===== src/rtl/tinker_pkg.sv =====
// tinker_pkg: shared widths and arbiter state encoding
package tinker_pkg;
  localparam int XLEN = 64;
  localparam int ILEN = 32;
  typedef enum logic [1:0] {IDLE, BUSY_I, BUSY_D} arb_state_t;
endpackage


===== src/rtl/mem_arbiter.sv =====
// mem_arbiter: fetch/data arbiter for a single-port memory with fixed latency and fetch anti-starvation
module mem_arbiter
  import tinker_pkg::*;
#(
  parameter int MEM_LAT    = 1,
  parameter int STARVE_MAX = 4
) (
  input  logic            clk,
  input  logic            reset,
  input  logic            if_req,
  input  logic [XLEN-1:0] if_addr,
  input  logic            if_flush,
  output logic            if_gnt,
  output logic            if_rvalid,
  output logic [ILEN-1:0] if_rdata,
  input  logic            d_req,
  input  logic            d_we,
  input  logic [XLEN-1:0] d_addr,
  input  logic [XLEN-1:0] d_wdata,
  output logic            d_gnt,
  output logic            d_rvalid,
  output logic [XLEN-1:0] d_rdata,
  output logic            mem_en,
  output logic            mem_we,
  output logic [XLEN-1:0] mem_addr,
  output logic [XLEN-1:0] mem_wdata,
  input  logic [XLEN-1:0] mem_rdata
);
  localparam int SW = $clog2(STARVE_MAX + 1);
  arb_state_t      state;
  logic [2:0]      busy_cnt;
  logic [SW-1:0]   starve_cnt;
  logic            flushed;
  logic [ILEN-1:0] if_rdata_q;
  logic [XLEN-1:0] d_rdata_q;
  logic            idle, last, starved;
  always_comb begin
    idle      = state == IDLE && !reset;
    starved   = starve_cnt == SW'(STARVE_MAX);
    if_gnt    = idle && if_req && (!d_req || starved);
    d_gnt     = idle && d_req && !if_gnt;
    mem_en    = if_gnt || d_gnt;
    mem_we    = d_gnt && d_we;
    mem_addr  = if_gnt ? if_addr : d_gnt ? d_addr : '0;
    mem_wdata = d_gnt ? d_wdata : '0;
    last      = busy_cnt == 3'd1 && !reset;
    if_rvalid = state == BUSY_I && last && !flushed && !if_flush;
    d_rvalid  = state == BUSY_D && last;
    if_rdata  = if_rvalid ? mem_rdata[ILEN-1:0] : if_rdata_q;
    d_rdata   = d_rvalid ? mem_rdata : d_rdata_q;
  end
  always_ff @(posedge clk) begin
    if (reset) begin
      state      <= IDLE;
      busy_cnt   <= '0;
      starve_cnt <= '0;
      flushed    <= 1'b0;
      if_rdata_q <= '0;
      d_rdata_q  <= '0;
    end else begin
      if (mem_en) begin
        state      <= if_gnt ? BUSY_I : BUSY_D;
        busy_cnt   <= 3'(MEM_LAT);
        flushed    <= 1'b0;
        starve_cnt <= if_gnt ? '0 : (if_req && !starved) ? starve_cnt + 1'b1 : starve_cnt;
      end else if (state != IDLE) begin
        busy_cnt <= busy_cnt - 3'd1;
        if (busy_cnt == 3'd1) state <= IDLE;
        if (state == BUSY_I && if_flush) flushed <= 1'b1;
      end
      if (if_rvalid) if_rdata_q <= mem_rdata[ILEN-1:0];
      if (d_rvalid) d_rdata_q <= mem_rdata;
    end
  end
endmodule

===== config.mk =====
export PLATFORM = asap7
export DESIGN_NAME = mem_arbiter
export DESIGN_NICKNAME = d
export VERILOG_FILES = /design/src/rtl/tinker_pkg.sv /design/src/rtl/mem_arbiter.sv
export SDC_FILE = /design/constraint.sdc
export NUM_CORES = 1
export LEC_CHECK = 0
export BUFFER_PORTS_ARGS = -buffer_cell BUFx4_ASAP7_75t_R
export CORE_MARGIN = 2
export CORE_UTILIZATION = 49
export CORNER = TC
export CTS_BUF_LIST = BUFx4_ASAP7_75t_R
export CTS_CLUSTER_DIAMETER = 15
export DETAILED_ROUTE_END_ITERATION = 10
export GPL_TIMING_DRIVEN = 0
export PLACE_DENSITY_LB_ADDON = 0.12
export SLEW_MARGIN = 20
export SYNTH_ARGS = -nofsm -noshare
export SYNTH_HDL_FRONTEND = slang
export SYNTH_SLANG_ARGS = --single-unit

===== constraint.sdc =====
# times in ps, capacitances in fF
create_clock -name clk -period 720 [get_ports clk]
set_clock_uncertainty 10 [all_clocks]
set_input_delay 0 -clock clk [delete_from_list [all_inputs] [get_ports clk]]
set_output_delay 0 -clock clk [all_outputs]
set_load 2 [all_outputs]

==> run summary, run 1 <==
Outcome: completed
Cell taking the most area after synthesis: DFFHQNx1
R2R depth: 10
# diodes: 0
Post-synthesis sequential area ratio: 32.7%
Count of unique library cells instantiated by Yosys: 25
Die X: 17.8 um
CTS tree: built
Fin nets: 1769
Final Cycle Share: 54.9%
RR Endpoint: d_rdata_q[36]
Crit. End Element: output port
Clock buffer depth: 2
DR WL/cell: 3.20 um
CTS Buf Count: 9
Core area: 186 um^2
Clock-pin slew on the worst setup and hold paths: 38 ps
1st-iter DRT viols: 272
TritonCTS Sinks: 105
Die area: 318 um^2
Die height: 17.8 um
Pwr dens: 2610 nW/um^2
Final WL: 5160 um
Pin count of the biggest net entering global routing: 20
Startpoint types: register
Critical path, cell by cell: INVx1 -> AND4x1 -> NAND2x1 -> BUFx2 -> OA21x2 -> BUFx4
Slew headroom: 73.7%
Top cells by area, synth: DFFHQNx1 33%, NAND2x1 8.2%, AO32x1 8.1%
Final Non-Filler Cells: 1612
First-pass GRT wire length: 7270 um
Post-Syn Instances: 738
Gr ovfl total: 0
Synthesized Nets: 1000
Fmax: 2530 MHz
Residual DRC: 0
Crit-path max cell delay: 79 ps
Unrepaired setup endpoints after global routing: false
WS Path Type: register to output port
Hold_sp: mem_rdata[22]
Final GP Congestion: 0.621
DR vias: 11900
Reg2reg setup slack: 379 ps
CP Buf/Inv Count: 3
Layout cell share with drive strength beyond 1: 69.3%
Max Fanout on Critical Path: 10
Inst Count DP: 1328
Slew Limit Fails: 0
Tightest Hold Check Type: primary input to register
Total GRT Usage: 18.6%
H-Tree Depth: 3
Post-route setup TNS: 0 ps
Ys flop type: DFFHQNx1
Detailed placer's ending HPWL: 3460 um
# setup viols final: 0
Num rows: 50
Clock latency on the worst-skew pair: 69 ps
Final ANT Viol Nets: 0
Initial core utilization: 50.4%
I/O Pins: 492
Worst Setup Slack, final: 325 ps
Synth top area share: 32.7%
Crit-path leading delay family: buffers and inverters
LEAKAGE: 207 nW
Synthesis-to-layout area growth: 79.6%
Worst hold stages: 5
Hold Path End: if_rdata_q[22]
First-pass iteration count of the detailed router: 4
Synth Register Bits: 105
Root buf cell: BUFx4
Final hold violations: 0
Pre-CTS setup slack: 415 ps
Fin crit period: 395 ps
Worst-margin pin slew: 84.0 ps
Reg-to-reg startpoint: state[1]
Max_cap viols: 0
Async SR Flop Fraction: 0%
Syn Area/Cell: 0.127 um^2
WP data arrival: 385 ps
Synth warnings: 1
Vias in the first global route: 11000
PortBufs: 490
Crit-path slowest cell: DFFHQNx1
Required time of the critical path: 710 ps
Via density per instance: 7.39
Syn Std Cell Area: 93.7 um^2
Worst vdd ir: 1350 uV
[worst min-delay path, cell delays in order]
cell	delay, ps
BUFx2	15
BUFx2	18
BUFx4	25
BUFx2	21
OA211x2	31
[layout make-up]
class                   count  area (um^2)
flip-flops and latches    105         30.6
clock buffers               9        0.919
repair buffers            758         69.5
plain buffers              74         8.02
clock inverters             7         1.17
inverters                  43         1.94
multi-input cells         516         53.1
well taps                 100         2.92
fillers                   646         17.7
[per-layer routing]
| metal | vias up | global-route usage [%] | routed length [um] | share of wire (%) |
|---|---|---|---|---|
| M1 | 4141 | - | - | - |
| M2 | 6105 | 31.5 | 1390 | 27 |
| M3 | 1305 | 37.8 | 2380 | 46 |
| M4 | 355 | 12.8 | 893 | 17 |
| M5 | 4 | 9.35 | 484 | 9.4 |
| M6 | 2 | 0.133 | 3 | 0.058 |
| M7 | - | 0.159 | 5 | 0.097 |
[cells in the mapped netlist, drive strengths merged, types with 4 or more instances]
cell / n
AND2: 69
AO32: 65
AND4: 7
OA21: 48
AND3: 4
OA211: 43
BUF: 74
OR3: 59
DFFHQN: 105
AO21: 32
INV: 43
OAI21: 56
NAND2: 124
[cells in the final DEF, fill, tap and decap left out]
| cell type | synthesis | routed |
|---|---|---|
| OR4x1 | 2 | 2 |
| BUFx6f | 1 | 1 |
| AO21x1 | 32 | 32 |
| AND3x1 | 4 | 4 |
| BUFx12f | 13 | 13 |
| XNOR2x2 | 1 | 1 |
| INVx2 | 0 | 1 |
| INVx1 | 42 | 42 |
| OA211x2 | 43 | 43 |
| OR2x2 | 1 | 1 |
| INVx5 | 1 | 3 |
| XOR2x2 | 1 | 1 |
| BUFx4f | 2 | 2 |
| BUFx4 | 0 | 499 |
| AND4x1 | 7 | 7 |
| INVx6 | 0 | 1 |
| CKINVDCx5p33 | 0 | 2 |
| AOI21x1 | 2 | 2 |
| NAND2x1 | 88 | 88 |
| NOR2x1 | 1 | 1 |
| AND5x1 | 1 | 1 |
| OA21x2 | 48 | 48 |
| INVx8 | 0 | 1 |
| OR3x1 | 59 | 59 |
| AO32x1 | 65 | 65 |
| AND2x2 | 69 | 69 |
| NAND2x2 | 36 | 36 |
| DFFHQNx1 | 105 | 105 |
| BUFx2 | 58 | 326 |
| OAI21x1 | 56 | 56 |
[cell families (layout without fill, tap and decap cells)]
logic type | count (synthesis) | count (layout) | share of synthesized area, %
compound gates | 246 | 246 | 28.9
buf+inv | 117 | 891 | 10.6
flops | 105 | 105 | 32.7
xor+xnor | 2 | 2 | 0.342
simple gates | 268 | 268 | 27.4
[where the power goes]
part           internal (mW)  leakage (nW)  switching [mW]
registers              0.178          23.1         0.00377
logic                 0.0949           182          0.0634
clock network         0.0294          2.02          0.0691
total                  0.302           207           0.136
[sequential cells by signal, indices dropped and copies added (netlist names)]
name	flops
busy_cnt	3
d_rdata_q	64
flushed	1
if_rdata_q	32
starve_cnt	3
state	2
[timing repair]
action | 4_1_cts | 5_1_grt
hold endpoints to repair | 102 | 0
hold buffers | 268 | 0
resized for setup | 0 | 0
setup buffers | 0 | 0
[worst max path at each step]
stage                startpoint            end  cells past startpoint  slack [ps]
floorplan              state[1]  d_rdata_q[36]                      8         440
global placement       state[1]     d_rdata[9]                      9         413
detailed placement     state[1]    d_rdata[58]                      9         415
CTS                    state[1]    d_rdata[16]                      9         332
global route           state[1]    d_rdata[20]                      9         316
finish              busy_cnt[0]    if_rdata[3]                      6         325
[through the flow]
| step | instance area, um^2 | power, mW | hold slack (ps) | utilization [%] |
|---|---|---|---|---|
| after floorplan | 93.7 | 0.244 | -2.13 | - |
| after global placement | 147 | 0.324 | 24.6 | 78.9 |
| after detailed placement | 147 | 0.324 | 25.3 | 78.9 |
| after CTS | 168 | 0.432 | 8.44 | 90.5 |
| after global routing | 168 | 0.445 | 7.48 | 90.5 |
| final | 168 | 0.439 | 9.50 | 90.5 |
Power figures use the tool's default switching activity.
==> run 2, diff against run 1 <==
--- a/config.mk
+++ b/config.mk
@@ -7,7 +7,7 @@
 export LEC_CHECK = 0
 export BUFFER_PORTS_ARGS = -buffer_cell BUFx4_ASAP7_75t_R
 export CORE_MARGIN = 2
-export CORE_UTILIZATION = 49
+export CORE_UTILIZATION = 41
 export CORNER = TC
 export CTS_BUF_LIST = BUFx4_ASAP7_75t_R
 export CTS_CLUSTER_DIAMETER = 15
==> constraint.sdc (replaced) <==
# times in ps, capacitances in fF
create_clock -name clk -period 340 [get_ports clk]
set_clock_uncertainty 10 [all_clocks]
set_input_delay 0 -clock clk [delete_from_list [all_inputs] [get_ports clk]]
set_output_delay 0 -clock clk [all_outputs]
set_load 2 [all_outputs]
==> run summary, run 2 (synthesis gave the netlist of run 1 again) <==
Outcome: finished, violations left
Violated checks: setup timing
Total GRT Usage: 14.6%
Routed wl M3: 2580 um
H-Tree Depth: 3
Worst Setup Slack, final: -13.9 ps
GRT Max-Usage Layer: M3
Fin nets: 1839
R2R depth: 10
LEAKAGE: 266 nW
Tightest Hold Check Type: primary input to register
Initial core utilization: 42.0%
# fillers: 745
Critical path, cell by cell: BUFx3 -> OR4x1 -> BUFx6f -> INVx6 -> BUFx12f -> BUFx12f -> BUFx12f -> OAI21x1 -> BUFx4f
Worst hold stages: 4
M4 wire len: 845 um
Crit. End Element: output port
WL M2: 1520 um
GR Layer Usage M4: 10.5%
Final hold violations: 0
Biggest register: d_rdata_q
Worst-margin pin slew: 49.1 ps
Crit-path slowest cell: DFFHQNx1
Crit path top cell by count: BUFx12f
Die X: 19.1 um
Die area: 365 um^2
Hold_sp: mem_rdata[26]
Final WL: 5290 um
Hold Path End: if_rdata_q[26]
Crit-path max cell delay: 63 ps
WS Path Type: register to output port
I/O Pins: 492
Final Non-Filler Cells: 1692
Max reg flops: 64
Fin crit period: 354 ps
Startpoint types: register
First-pass iteration count of the detailed router: 4
Clock-pin slew on the worst setup and hold paths: 32 ps
M2 global-route usage: 25.9%
Pwr dens: 5250 nW/um^2
Clock latency on the worst-skew pair: 67 ps
Worst vdd ir: 2330 uV
CTS Buf Count: 9
TritonCTS Sinks: 105
RR Endpoint: if_rdata_q[11]
Inst Count DP: 1338
Via density per instance: 7.05
WP data arrival: 344 ps
Num rows: 55
Final ANT Viol Nets: 0
Die height: 19.1 um
PortBufs: 490
Core area: 223 um^2
Vias in the first global route: 10400
Largest regs: d_rdata_q: 64 flops, if_rdata_q: 32 flops
Unrepaired setup endpoints after global routing: true
1st-iter DRT viols: 286
Max Fanout on Critical Path: 10
Detailed placer's ending HPWL: 3460 um
Max_cap viols: 0
Synthesis-to-layout area growth: 106%
Clock buffer depth: 2
Gr ovfl total: 0
# setup viols final: 139
First-pass GRT wire length: 6600 um
DR vias: 11900
Required time of the critical path: 330 ps
Slew headroom: 84.7%
Residual DRC: 0
Final Cycle Share: 104%
Reg2reg setup slack: 10 ps
Most frequent cells in the layout: 298 x BUFx2, 294 x BUFx4, 149 x BUFx6f
Root buf cell: BUFx4
Layout cell share with drive strength beyond 1: 71.6%
Pin count of the biggest net entering global routing: 20
Most common cell after layout, fill and taps aside: BUFx2
Reg-to-reg startpoint: busy_cnt[1]
Fmax: 2830 MHz
M3 Use GR: 29.6%
# diodes: 0
Slew Limit Fails: 0
Final GP Congestion: 0.583
DR WL/cell: 3.12 um
Final Util: 86.6%
CTS tree: built
run 2: cell count changes in the layout (fill, tap and decap cells not counted), sizes merged:
cell and delta:
CKINVDC -1, INV +1, NAND2 +1, BUF +69
run 2: cell type report:
class	count	area [um^2]	area share (%)
Clock inverter	7	0.919	0.476
Buffer	74	11.8	6.10
Tap cell	110	3.21	1.66
Multi-Input combinational cell	517	57.6	29.9
Sequential cell	105	30.6	15.9
Inverter	43	1.95	1.01
Clock buffer	9	0.919	0.476
Timing Repair Buffer	827	86.0	44.6
run 2: what timing repair did:
action	4_1_cts	5_1_grt
setup buffers	14	24
resized for setup	95	472
hold buffers	269	0
endpoints found under the hold margin	102	0
endpoints found under the setup margin	186	225
pin swaps	7	59
cloned	5	26
run 2: worst max-delay path: cells and delay by family, from the launching register on:
family / cells / cell delay (ps)
AO/OA/AOI/OAI: 1 / 12
buffers and inverters: 7 / 147
flip-flops: 1 / 63
AND/OR/NAND/NOR: 1 / 41
run 2: per-stage QoR:
stage	setup TNS, ps	hold WS [ps]	cell area (um^2)	power, mW	setup slack [ps]
3_3_place_gp	0	24.5	147	0.686	28.1
2_1_floorplan	0	-2.13	93.7	0.517	60.4
3_5_place_dp	0	25.1	147	0.686	28.9
6_report	-1225	3.87	193	1.01	-13.9
5_1_grt	-3041	1.25	193	1.03	-27.3
4_1_cts	-510	1.72	172	0.925	-14.0
run 2: where the power goes:
group	total, mW	switching [mW]	internal [mW]
clock network	0.203	0.141	0.0620
registers	0.383	0.00623	0.376
logic	0.428	0.162	0.266
total	1.01	0.310	0.704
run 2: per-layer routing:
metal  share of wire (%)  vias up
M1                     -     4282
M5                   6.5        4
M6                     0        0
M2                    29     6148
M7                     0        -
M3                    49     1171
M4                    16      320
run 2: worst max path at each step:
stage                startpoint       endpoint  cells past startpoint  slack, ps
CTS                    state[1]    d_rdata[16]                      9        -14
global placement       state[1]    d_rdata[10]                      9         28
detailed placement     state[1]    d_rdata[10]                      9         29
global route        busy_cnt[0]    d_rdata[56]                      9        -27
floorplan              state[1]  d_rdata_q[36]                      8         60
finish              busy_cnt[0]    d_rdata[56]                      9        -14
==> run 3, diff against run 2 <==
--- a/config.mk
+++ b/config.mk
@@ -14,6 +14,7 @@
 export DETAILED_ROUTE_END_ITERATION = 10
 export GPL_TIMING_DRIVEN = 0
 export PLACE_DENSITY_LB_ADDON = 0.12
+export RECOVER_POWER = 25
 export SLEW_MARGIN = 20
 export SYNTH_ARGS = -nofsm -noshare
 export SYNTH_HDL_FRONTEND = slang
==> run summary, run 3 (synthesis gave the netlist of run 1 again) <==
PortBufs: 490
Core area: 223 um^2
Hold Path End: if_rdata_q[26]
Pin count of the biggest net entering global routing: 20
Root buf cell: BUFx4
Register area: 30.6 um^2
Most frequent cells in the layout: 300 x BUFx2, 294 x BUFx4, 149 x BUFx6f
Required time of the critical path: 330 ps
Reg-to-reg startpoint: busy_cnt[1]
Total GRT Usage: 14.6%
Layout cell share with drive strength beyond 1: 71.6%
Tightest Hold Check Type: primary input to register
Fin nets: 1839
CTS Buf Count: 9
Psw: 0.310 mW
CTS tree: built
Final Util: 86.5%
First-pass GRT wire length: 6600 um
R2R depth: 11
Max reg flops: 64
Worst Setup Slack, final: -19.0 ps
Slew Limit Fails: 0
Final GP Congestion: 0.583
WS Path Type: register to output port
Clock latency on the worst-skew pair: 67 ps
H-Tree Depth: 3
Vias in the first global route: 10400
DR vias: 12000
Crit-path slowest cell: DFFHQNx1
# diodes: 0
Die area: 365 um^2
Placed cell area: 147 um^2
WL M2: 1520 um
Slew headroom: 84.9%
Hold_sp: mem_rdata[26]
Max Fanout on Critical Path: 5
Final WL: 5290 um
Clock buffer depth: 2
Final Non-Filler Cells: 1692
TritonCTS Sinks: 105
Sw Share: 30.6%
Biggest register: d_rdata_q
Die height: 19.1 um
M4 wire len: 849 um
Die X: 19.1 um
I/O Pins: 492
Clock-pin slew on the worst setup and hold paths: 32 ps
Most common cell after layout, fill and taps aside: BUFx2
Synthesis-to-layout area growth: 106%
Critical path, cell by cell: BUFx2 -> AND2x2 -> AND4x2 -> BUFx6f -> BUFx12f -> BUFx6f -> BUFx12f -> AND2x4 -> BUFx6f
Final ANT Viol Nets: 0
Startpoint types: register
Detailed placer's ending HPWL: 3460 um
Internal power: 0.704 mW
Finished Cell Area: 193 um^2
Num rows: 55
CP Buf/Inv Count: 6
Worst vdd ir: 2330 uV
LEAKAGE: 266 nW
Max_cap viols: 0
DR WL/cell: 3.13 um
Gr ovfl total: 0
Worst hold stages: 4
Fin crit period: 359 ps
Footprint of the multi-input gates: 57.5 um^2
Inst Count DP: 1338
Reg2reg setup slack: 10 ps
Residual DRC: 0
Violated checks: setup timing
RR Endpoint: d_rdata_q[35]
WP data arrival: 349 ps
Largest regs: d_rdata_q: 64 flops, if_rdata_q: 32 flops
Crit-path max cell delay: 64 ps
Crit-path leading delay family: buffers and inverters
Via density per instance: 7.09
Pwr dens: 5260 nW/um^2
Outcome: finished, violations left
Fmax: 2790 MHz
Pre-CTS setup slack: 28.9 ps
Final hold violations: 0
Reg power frac: 37.7%
First-pass iteration count of the detailed router: 4
# setup viols final: 149
1st-iter DRT viols: 288
Crit. End Element: output port
Worst-margin pin slew: 48.2 ps
# fillers: 746
Initial core utilization: 42.0%
Routed wl M3: 2580 um
Clock Power Share: 20.1%
Post-route setup TNS: -1815 ps
Final Cycle Share: 106%
Unrepaired setup endpoints after global routing: true
Crit path top cell by count: BUFx6f
Logic pwr share: 42.2%
## run 3: cell types whose count changed in the layout (fill, tap and decap cells not counted)
cell and change:
BUFx3 -2, AND2x2 +1, AND2x4 -1, BUFx2 +2
## run 3: final cells by class
type | instances | share of cell area, %
timing repair buffer | 827 | 44.6
tap | 110 | 1.66
clock buffer | 9 | 0.476
buffer | 74 | 6.11
clock inverter | 7 | 0.476
inverter | 43 | 1.01
multi-input combinational | 517 | 29.8
sequential | 105 | 15.9
## run 3: metrics by stage
stage	total power, mW	hold slack [ps]
after floorplan	0.517	-2.13
after global placement	0.686	24.5
after detailed placement	0.686	25.1
after CTS	0.925	1.72
after global routing	1.03	1.25
final	1.01	3.73
## run 3: how the worst max path moves through the flow
| stage | slack [ps] | cells after the start | to | start |
|---|---|---|---|---|
| 2_1_floorplan | 60 | 8 | d_rdata_q[36] | state[1] |
| 3_3_place_gp | 28 | 9 | d_rdata[10] | state[1] |
| 3_5_place_dp | 29 | 9 | d_rdata[10] | state[1] |
| 4_1_cts | -14 | 9 | d_rdata[16] | state[1] |
| 5_1_grt | -29 | 9 | mem_wdata[48] | state[1] |
| 6_report | -19 | 9 | mem_wdata[22] | state[1] |
## run 3: power by group through the flow
stage          clock network, mW  registers (mW)  logic, mW
3_3_place_gp                   0           0.400      0.286
3_5_place_dp                   0           0.400      0.286
4_1_cts                    0.202           0.382      0.341
6_report                   0.204           0.383      0.428
2_1_floorplan                  0           0.399      0.117
5_1_grt                    0.213           0.383      0.437
## run 3: what timing repair did
item | CTS | global route
hold endpoints to repair | 102 | 0
cloned | 5 | 26
setup buffers | 14 | 24
gates resized for setup | 95 | 472
pin swaps | 7 | 59
hold buffers | 269 | 0
setup endpoints to repair | 186 | 225
## run 3: layer usage
layer,vias up,GRT usage [%],part of all wire [%]
M3,1189,29.6,49
M4,318,10.5,16
M7,-,0,0
M5,4,5.44,6.4
M2,6197,25.9,29
M6,0,0,0
M1,4282,-,-
## run 3: worst min-delay path, cell delays in order
cell,delay (ps)
BUFx2,16
BUFx4,27
BUFx2,23
OA211x2,31
